==> config.mk <==
export PLATFORM = asap7
export DESIGN_NAME = key_input_port
export DESIGN_NICKNAME = d
export VERILOG_FILES = /design/src/rtl/key_input_pkg.sv /design/src/rtl/key_debounce.sv /design/src/rtl/key_input_port.sv
export SDC_FILE = /design/constraint.sdc
export NUM_CORES = 1
export LEC_CHECK = 0
export ABC_CLOCK_PERIOD_IN_PS = 280
export BUFFER_PORTS_ARGS = -buffer_cell BUFx4_ASAP7_75t_R
export CORE_ASPECT_RATIO = 2
export CORE_UTILIZATION = 35
export CORNER = BC
export CTS_CLUSTER_SIZE = 24
export DETAILED_ROUTE_END_ITERATION = 16
export PLACE_DENSITY_LB_ADDON = 0.05
export SLEW_MARGIN = 20
export SYNTH_ARGS = -nofsm -noshare
export SYNTH_HDL_FRONTEND = slang
export SYNTH_HIERARCHICAL = 1
export SYNTH_MINIMUM_KEEP_SIZE = 0
export SYNTH_SLANG_ARGS = --single-unit
==> constraint.sdc <==
# times in ps, capacitances in fF
create_clock -name CLK -period 280 [get_ports CLK]
set_input_delay 42 -clock CLK [delete_from_list [all_inputs] [get_ports CLK]]
set_output_delay 42 -clock CLK [all_outputs]
set_load 2 [all_outputs]
==> src/rtl/key_input_pkg.sv <==
// Shared definitions for the TTM4 key input port: key count, debounce states,
// default timing constants and the counter-width helper.
package key_input_pkg;

    localparam int NUM_KEYS            = 4;
    localparam int DEF_DEBOUNCE_MS     = 10;
    localparam int DEF_SYNC_STAGES     = 2;
    localparam int DEF_REPEAT_DELAY_MS = 500;
    localparam int DEF_REPEAT_MS       = 100;

    typedef enum logic {
        ST_STABLE  = 1'b0,
        ST_PENDING = 1'b1
    } deb_state_t;

    // Bits needed to hold values 0..max_val, i.e. ceil(log2(max_val + 1)).
    function automatic int cnt_width(input int max_val);
        int w;
        w = 1;
        while ((1 << w) < (max_val + 1)) begin
            w++;
        end
        return w;
    endfunction

endpackage

==> src/rtl/key_debounce.sv <==
// One key: synchroniser, tick-based debounce FSM and press-event pulse.
// KEY_INPUT_PORT_AUTO_REPEAT_EN adds a hold-time auto-repeat counter.
module key_debounce
    import key_input_pkg::*;
#(
    parameter int DEBOUNCE_MS     = DEF_DEBOUNCE_MS,
    parameter int SYNC_STAGES     = DEF_SYNC_STAGES,
    parameter int REPEAT_DELAY_MS = DEF_REPEAT_DELAY_MS,
    parameter int REPEAT_MS       = DEF_REPEAT_MS
) (
    input  logic i_clk,
    input  logic i_rst,
    input  logic i_tick,
    input  logic i_key_n,
    output logic o_stable,
    output logic o_press
);

    localparam int CW = cnt_width(DEBOUNCE_MS);

    logic [SYNC_STAGES-1:0] r_sync;
    deb_state_t             r_state;
    deb_state_t             w_state_next;
    logic [CW-1:0]          r_cnt;
    logic [CW-1:0]          w_cnt_next;
    logic                   r_stable;
    logic                   w_stable_next;
    logic                   w_key;
    logic                   w_rise;
    logic                   w_repeat;

    assign w_key = ~r_sync[SYNC_STAGES-1];

    always_ff @(posedge i_clk) begin
        if (i_rst) begin
            r_sync   <= '1;
            r_state  <= ST_STABLE;
            r_cnt    <= '0;
            r_stable <= 1'b0;
        end else begin
            r_sync   <= {r_sync[SYNC_STAGES-2:0], i_key_n};
            r_state  <= w_state_next;
            r_cnt    <= w_cnt_next;
            r_stable <= w_stable_next;
        end
    end

    // The new level must be seen on DEBOUNCE_MS consecutive ticks to be accepted.
    always_comb begin
        w_state_next  = r_state;
        w_cnt_next    = r_cnt;
        w_stable_next = r_stable;
        if (i_tick) begin
            case (r_state)
                ST_STABLE: begin
                    if (w_key != r_stable) begin
                        if (DEBOUNCE_MS == 1) begin
                            w_stable_next = w_key;
                        end else begin
                            w_state_next = ST_PENDING;
                            w_cnt_next   = CW'(1);
                        end
                    end
                end
                ST_PENDING: begin
                    if (w_key == r_stable) begin
                        w_state_next = ST_STABLE;
                        w_cnt_next   = '0;
                    end else if (r_cnt == CW'(DEBOUNCE_MS - 1)) begin
                        w_stable_next = w_key;
                        w_state_next  = ST_STABLE;
                        w_cnt_next    = '0;
                    end else begin
                        w_cnt_next = r_cnt + CW'(1);
                    end
                end
                default: begin
                    w_state_next = ST_STABLE;
                    w_cnt_next   = '0;
                end
            endcase
        end
    end

    assign w_rise = w_stable_next & ~r_stable;

`ifdef KEY_INPUT_PORT_AUTO_REPEAT_EN
    localparam int RMAX = (REPEAT_DELAY_MS > REPEAT_MS) ? REPEAT_DELAY_MS : REPEAT_MS;
    localparam int RW   = cnt_width(RMAX);

    logic [RW-1:0] r_rep_cnt;
    logic          r_rep_first;

    assign w_repeat = r_stable & i_tick &
                      (r_rep_first ? (r_rep_cnt == RW'(REPEAT_DELAY_MS - 1))
                                   : (r_rep_cnt == RW'(REPEAT_MS - 1)));

    // First repeat after the long delay, then at the shorter interval.
    always_ff @(posedge i_clk) begin
        if (i_rst || !r_stable) begin
            r_rep_cnt   <= '0;
            r_rep_first <= 1'b1;
        end else if (i_tick) begin
            if (w_repeat) begin
                r_rep_cnt   <= '0;
                r_rep_first <= 1'b0;
            end else begin
                r_rep_cnt <= r_rep_cnt + RW'(1);
            end
        end
    end
`else
    localparam int unused_repeat_cfg = REPEAT_DELAY_MS + REPEAT_MS;
    assign w_repeat = 1'b0;
`endif

    assign o_stable = r_stable;
    assign o_press  = w_rise | w_repeat;

endmodule

==> src/rtl/key_input_port.sv <==
// TTM4 key input port: debounced key levels and sticky press flags forming IR,
// cleared at the end of each upper-nibble read. Option: KEY_INPUT_PORT_AUTO_REPEAT_EN.
module key_input_port
    import key_input_pkg::*;
#(
    parameter int DEBOUNCE_MS     = DEF_DEBOUNCE_MS,
    parameter int SYNC_STAGES     = DEF_SYNC_STAGES,
    parameter int REPEAT_DELAY_MS = DEF_REPEAT_DELAY_MS,
    parameter int REPEAT_MS       = DEF_REPEAT_MS
) (
    input  logic                  CLK,
    input  logic                  RST,
    input  logic                  TICK,
    input  logic [NUM_KEYS-1:0]   KEY_N,
    input  logic                  nIRU_OUT,
    input  logic                  nIRD_OUT,
    output logic [2*NUM_KEYS-1:0] IR,
    output logic                  EVENT
);

    logic [NUM_KEYS-1:0] w_stable;
    logic [NUM_KEYS-1:0] w_press;
    logic [NUM_KEYS-1:0] w_sticky_next;
    logic [NUM_KEYS-1:0] r_sticky;
    logic [NUM_KEYS-1:0] r_level;
    logic                r_event;
    logic                r_niru_q;
    logic                w_clear;
    logic                w_unused;

    assign w_unused = nIRD_OUT;

    for (genvar g = 0; g < NUM_KEYS; g++) begin : g_key
        key_debounce #(
            .DEBOUNCE_MS    (DEBOUNCE_MS),
            .SYNC_STAGES    (SYNC_STAGES),
            .REPEAT_DELAY_MS(REPEAT_DELAY_MS),
            .REPEAT_MS      (REPEAT_MS)
        ) u_debounce (
            .i_clk   (CLK),
            .i_rst   (RST),
            .i_tick  (TICK),
            .i_key_n (KEY_N[g]),
            .o_stable(w_stable[g]),
            .o_press (w_press[g])
        );
    end

    // Clear on the rising edge of the read strobe; a same-edge press still wins.
    assign w_clear       = nIRU_OUT & ~r_niru_q;
    assign w_sticky_next = (w_clear ? '0 : r_sticky) | w_press;

    always_ff @(posedge CLK) begin
        if (RST) begin
            r_niru_q <= 1'b1;
            r_sticky <= '0;
            r_level  <= '0;
            r_event  <= 1'b0;
        end else begin
            r_niru_q <= nIRU_OUT;
            r_sticky <= w_sticky_next;
            r_level  <= w_stable;
            r_event  <= |w_sticky_next;
        end
    end

    assign IR    = {r_sticky, r_level};
    assign EVENT = r_event;

endmodule

==> key figures, run 1 <==
Timing
  – RSZ-0062 raised after global routing: false
  – Fin worst setup slack: ~110 ps
  – Period utilization: between 60% and 70%
  – Setup TNS: 0 ps
  – Max-slew headroom: between 80% and 90%
  – # setup viols final: 0
  – Final hold vios: 0
  – Clock skew: roughly 2.5 ps
  – Min Tclk post-route: about 170 ps
  – Slew @ Worst Pin: about 50 ps
  – Achievable clock frequency: slightly below 6000 MHz
  – Final Slew Violations: 0

Power
  – Total Power: between 0.3 and 0.4 mW
  – P_leak: just over 20 nW
  – Power per cell area: approximately 12,000 mW/mm2
  – VDD IR max: approximately 3200 uV

Clocking
  – CTS Buffer Depth: 2
  – Hold-fix buffers, CTS: 0
  – Maximum level of the CTS H-tree: 2
  – CTS tree: done
  – Clock Latency Late Sink: 43 ps
  – Num CTS Buffers: 5
  – Sink Count: 42
  – Setup Buffers After CTS: 0
  – Reg clk slew, reported paths: approximately 19 ps
  – CTS resizes: 0
  – CTS Root Cell: BUFx4

Setup path
  – R2R depth: 6
  – Critical path peak fanout: 5
  – RR Endpoint: EVENT$_SDFF_PP0_
  – Required @ worst endpoint: about 320 ps
  – Crit start category: flop
  – Worst EP arrival: 204 ps
  – FF-to-FF Start: g_key[3].u_debounce/r_cnt[2]$_SDFFE_PP0P_
  – Critical path class: reg2reg
  – R2r setup slk: between 100 and 150 ps
  – CP Capture Type: flop

Synthesis
  – Post-synthesis register bit count: 42
  – Mapped cell area: approximately 29 um2
  – Xor/xnor share of the synthesized area: between 2 and 2.5%
  – Top_reg_cell synth: DFFHQNx1
  – Top cells by count, synth: DFFHQNx1, INVx1, OA21x2
  – Avg Inst Size Synth: around 0.13 um2
  – Asr flop ratio synth: 0%
  – Yosys warning count: 36
  – Adder-cell area share of the yosys netlist: 0%
  – Post-Synthesis Cells: around 230
  – Main combinational cell family by area after synthesis: simple AND/OR/NAND/NOR gates
  – Complex-gate fraction of the synthesized area: a little under a quarter
  – Largest area contributor in the netlist: DFFHQNx1
  – Synth unique cells: 24
  – Simple-gate share of the synthesized area: a little under a quarter
  – Syn_nets: 240
  – Post-synthesis sequential area ratio: a little over two fifths
  – Synth top area share: between 40% and 50%
  – Ranking of synthesized cells by area: DFFHQNx1, OA21x2, INVx1

Drt
  – Residual DRC: 0
  – Via count: slightly below 2,000
  – Drt first pass iters: 2
  – Routed wire length: between 500 and 600 um
  – Wire length per cell: around 1.5 um
  – Vias per inst: between 5 and 6
  – Remaining antenna violation count after routing: 0
  – First-iteration detailed-routing DRC count: 25

Floorplanning
  – Total Die Area: approximately 130 um2
  – Row cnt: 47
  – Core footprint: 80.9 um2
  – Die width: 8.45 um
  – Initial Util: approximately 36%
  – Die Height: roughly 15 um
  – Io pins: 18

Status
  – Run status: completed

Place
  – DP HPWL: 371 um
  – Port bufs: 16
  – Placed Cells: 335
  – RePlAce Congestion: between 0.4 and 0.5
  – Dpl ws: roughly 99 ps

GRT
  – GRT Util Overall: under 10%
  – Vias in the first global route: around 1,900
  – Grt ovf: 0
  – First-pass GRT wire length: 820 um
  – Largest net degree at the start of global routing: 29

Worst hold path
  – Worst Hold Endpoint: g_key[3].u_debounce/r_sync[0]$_SDFF_PP1_
  – HP Class: in2reg
  – Cells on Worst Hold Path: 2
  – Hold path startpoint: KEY_N[3]

Cells and area
  – Non-filler cells, final: around 340
  – N_diodes: 0
  – Share of cells above drive strength 1: a little under two fifths
  – P&R area growth vs syn: 15.8%
  – Final net count: ~260

Run
  – Max Cap Viol: 0
kinds of logic after synthesis:
| family | Yosys count |
|---|---|
| xor+xnor | 4 |
| buf+inv | 52 |
| compound gates | 62 |
| simple gates | 71 |
| flops | 42 |
cell type report:
type / instances / area [um2]
clock buffers: 6 / 0.627
clock inverters: 2 / 0.146
fillers: 431 / 47.2
inverters: 46 / 2.07
multi-input cells: 137 / 14.2
flip-flops and latches: 42 / 12.2
well taps: 94 / 2.74
repair buffers: 16 / 1.63
per-stage QoR:
stage	utilization [%]	hold WS, ps	area, um2
3_5_place_dp	40.7	30.8	32.9
3_3_place_gp	40.7	30.5	32.9
4_1_cts	41.7	15.4	33.7
6_report	41.7	16.7	33.7
2_1_floorplan	-	30.4	29.1
5_1_grt	41.7	14.1	33.7
how the worst max path moves through the flow:
| stage | end | start | slack (ps) |
|---|---|---|---|
| global placement | EVENT$_SDFF_PP0_ | TICK | 100 |
| detailed placement | EVENT$_SDFF_PP0_ | TICK | 99 |
| floorplan | EVENT$_SDFF_PP0_ | g_key[1].u_debounce/r_cnt[2]$_SDFFE_PP0P_ | 117 |
| finish | EVENT$_SDFF_PP0_ | g_key[3].u_debounce/r_cnt[2]$_SDFFE_PP0P_ | 111 |
| global route | EVENT$_SDFF_PP0_ | g_key[0].u_debounce/r_cnt[2]$_SDFFE_PP0P_ | 104 |
| CTS | EVENT$_SDFF_PP0_ | g_key[0].u_debounce/r_cnt[2]$_SDFFE_PP0P_ | 110 |
critical path, cell delays in order, from the launching register on:
cell	delay, ps
DFFHQNx1	50
INVx2	8
OR4x1	38
NOR3x1	14
AND3x1	22
OR4x1	13
OA21x2	15
layer usage:
| metal | track usage [%] | wire (um) | vias to the layer above | part of all wire (%) |
|---|---|---|---|---|
| M7 | 0 | 0 | - | 0 |
| M5 | 2.23 | 13 | 0 | 2.6 |
| M2 | 9.47 | 174 | 1050 | 35 |
| M3 | 11.9 | 286 | 62 | 57 |
| M4 | 1.81 | 26 | 10 | 5.2 |
| M1 | - | - | 828 | - |
| M6 | 0 | 0 | 0 | 0 |
flip-flops by register name, indices dropped and copies added (netlist names):
| signal | cells |
|---|---|
| r_sticky | 4 |
| EVENT | 1 |
| g_key.u_debounce/r_state | 4 |
| r_level | 4 |
| r_niru_q | 1 |
| g_key.u_debounce/r_sync | 8 |
| g_key.u_debounce/r_cnt | 16 |
| g_key.u_debounce/o_stable | 4 |
cells in the final DEF, fill, tap and decap left out, types with 5 or more instances in the layout:
cell,netlist,layout
DFFHQNx1,42,42
INVx1,42,42
OA21x2,21,21
BUFx4,0,21
AND3x1,16,16
AND2x2,12,12
OA211x2,12,12
AO21x1,12,12
OR4x1,9,9
OR2x2,9,9
NOR2x1,8,8
AOI21x1,5,5
report_power, final:
group	internal, mW	total, mW	switching, mW
Clock	0.0554	0.135	0.0796
Sequential	0.228	0.232	0.00426
Combinational	0.0113	0.0272	0.0159
Total	0.295	0.395	0.0997
(Power assumes the default switching activity.)
==> run 2: changes to the inputs <==
--- a/config.mk
+++ b/config.mk
@@ -5,7 +5,7 @@
 export SDC_FILE = /design/constraint.sdc
 export NUM_CORES = 1
 export LEC_CHECK = 0
-export ABC_CLOCK_PERIOD_IN_PS = 280
+export ABC_CLOCK_PERIOD_IN_PS = 170
 export BUFFER_PORTS_ARGS = -buffer_cell BUFx4_ASAP7_75t_R
 export CORE_ASPECT_RATIO = 2
 export CORE_UTILIZATION = 35
==> constraint.sdc (replaced) <==
# times in ps, capacitances in fF
create_clock -name CLK -period 170 [get_ports CLK]
set_input_delay 25.5 -clock CLK [delete_from_list [all_inputs] [get_ports CLK]]
set_output_delay 25.5 -clock CLK [all_outputs]
set_load 2 [all_outputs]
==> run 2 against run 1 <==
  * First-iteration DRC count increased by 84%
  * Register-to-register slack got worse by 99 ps
  * Clock power increased by 100%
  * Maximum frequency increased by 6.7%
  * Setup slack got worse by 99 ps
  * Total power increased by 80%
  * Flip-flop and latch count unchanged
  * Critical path type unchanged
  * Largest cell class unchanged
==> key figures, run 2 (synthesis gave the netlist of run 1 again) <==
Status
  – Run status: completed

GRT
  – Largest net degree at the start of global routing: 15
  – Vias in the first global route: 2,039
  – Grt ovf: 0
  – First-pass GRT wire length: about 900 um
  – GRT Util Overall: about 5.7%

Worst hold path
  – Cells on Worst Hold Path: 2
  – Worst Hold Endpoint: r_niru_q$_SDFF_PP1_
  – Hold path startpoint: nIRU_OUT
  – HP Class: in2reg

Drt
  – M3 wire len: around 300 um
  – First-iteration detailed-routing DRC count: 46
  – Vias per inst: 5.65
  – Routed wire length: roughly 540 um
  – Residual DRC: 0
  – Via count: 2,056
  – Drt first pass iters: 2
  – Remaining antenna violation count after routing: 0
  – M2 WL: 191 um
  – Wire length per cell: ~1.5 um
  – M4 wire len: 28 um

Place
  – RePlAce Congestion: between 0.4 and 0.5
  – Dpl ws: 8.41 ps
  – DP HPWL: between 300 and 400 um
  – Port bufs: 16
  – Placed cell area: 34.5 um2

Timing
  – Clock skew: approximately 2.5 ps
  – Achievable clock frequency: approximately 6300 MHz
  – RSZ-0062 raised after global routing: false
  – Period utilization: between 90% and 100%
  – Setup TNS: 0 ps
  – Max-slew headroom: 85.1%
  – Slew @ Worst Pin: 47.7 ps
  – Fin worst setup slack: 12.0 ps
  – Final Slew Violations: 0
  – Min Tclk post-route: ~160 ps
  – # setup viols final: 0
  – Final hold vios: 0

Cells and area
  – Most frequent cells in the layout: DFFHQNx1, INVx1, OA21x2, BUFx4, BUFx3
  – Final net count: ~280
  – N_diodes: 0
  – Util after Layout: between 40 and 50%
  – Largest reg by FF count: g_key.u_debounce/r_cnt
  – Share of cells above drive strength 1: 42.6%
  – Largest regs: g_key.u_debounce/r_cnt (16), g_key.u_debounce/r_sync (8)
  – P&R area growth vs syn: 22.9%
  – Design area: between 30 and 40 um2
  – Largest register FFs: 16

Floorplanning
  – Io pins: 18
  – Core footprint: ~81 um2
  – Die Height: about 15 um
  – Row cnt: 47
  – Die width: 8.45 um
  – Initial Util: roughly 36%
  – Total Die Area: between 100 and 150 um2

Power
  – VDD IR max: 4740 uV
  – P_leak: 23.4 nW
  – Power per cell area: roughly 20,000 mW/mm2

Clocking
  – Num CTS Buffers: 5
  – Maximum level of the CTS H-tree: 2
  – Sink Count: 42
  – Clock Latency Late Sink: 43 ps
  – CTS Buffer Depth: 2
  – CTS tree: done
  – CTS Root Cell: BUFx4
  – Reg clk slew, reported paths: around 19 ps

Setup path
  – Required @ worst endpoint: ~210 ps
  – FF-to-FF Start: g_key[1].u_debounce/r_cnt[1]$_SDFFE_PP0P_
  – Critical path class: reg2reg
  – R2R depth: 5
  – Critical path peak fanout: 4
  – RR Endpoint: g_key[1].u_debounce/o_stable$_SDFF_PP0_
  – R2r setup slk: roughly 12 ps
  – Crit start category: flop
  – CP Capture Type: flop
  – Worst EP arrival: around 200 ps

Run
  – Max Cap Viol: 0
[run 2: area by class of cell]
type                       instances  area (um2)
fill                             446        45.1
multi-input combinational        137        14.2
tap                               94        2.74
timing repair buffer              38        3.50
clock buffer                       7       0.977
inverter                          46        2.07
sequential                        42        12.2
[run 2: metrics by stage]
step / instances / hold slack, ps / total power [mW]
2_1_floorplan: 231 / 30.0 / 0.433
5_1_grt: 364 / 6.98 / 0.729
4_1_cts: 363 / 0.0312 / 0.717
6_report: 364 / 8.16 / 0.709
3_3_place_gp: 353 / 30.6 / 0.447
3_5_place_dp: 353 / 30.8 / 0.447
[run 2: power by group]
group / internal [mW] / switching [mW] / leakage, nW
Clock: 0.150 / 0.124 / 0.837
Sequential: 0.376 / 0.00511 / 6.66
Combinational: 0.0239 / 0.0294 / 15.9
Total: 0.550 / 0.159 / 23.4
[run 2: worst max-delay path by stage]
stage / startpoint / end / slack, ps
2_1_floorplan: g_key[1].u_debounce/r_cnt[2]$_SDFFE_PP0P_ / EVENT$_SDFF_PP0_ / 7
3_3_place_gp: g_key[0].u_debounce/r_cnt[1]$_SDFFE_PP0P_ / g_key[0].u_debounce/o_stable$_SDFF_PP0_ / 9
3_5_place_dp: g_key[1].u_debounce/r_cnt[1]$_SDFFE_PP0P_ / g_key[1].u_debounce/o_stable$_SDFF_PP0_ / 8
4_1_cts: g_key[1].u_debounce/r_cnt[1]$_SDFFE_PP0P_ / EVENT$_SDFF_PP0_ / 12
5_1_grt: g_key[1].u_debounce/r_cnt[1]$_SDFFE_PP0P_ / EVENT$_SDFF_PP0_ / 6
6_report: g_key[1].u_debounce/r_cnt[1]$_SDFFE_PP0P_ / g_key[1].u_debounce/o_stable$_SDFF_PP0_ / 12
[run 2: what timing repair did]
| item | in CTS | in global routing |
|---|---|---|
| setup buffers | 0 | 0 |
| hold buffers | 3 | 1 |
| setup endpoints to repair | 0 | 0 |
| endpoints found under the hold margin | 3 | 1 |
| gates resized for setup | 0 | 0 |
[run 2: metal layers]
metal	vias to the layer above	GRT usage [%]	part of all wire, %
M4	14	1.84	5.2
M5	0	2.40	2.8
M2	1106	10.9	36
M6	0	0	0
M7	-	0	0
M3	65	12.6	56
M1	871	-	-
[run 2: worst max-delay path, stage by stage, from the launching register on]
cell	delay [ps]
DFFHQNx1	43
INVx1	11
OR4x1	33
BUFx3	19
OR4x1	26
OA211x2	25
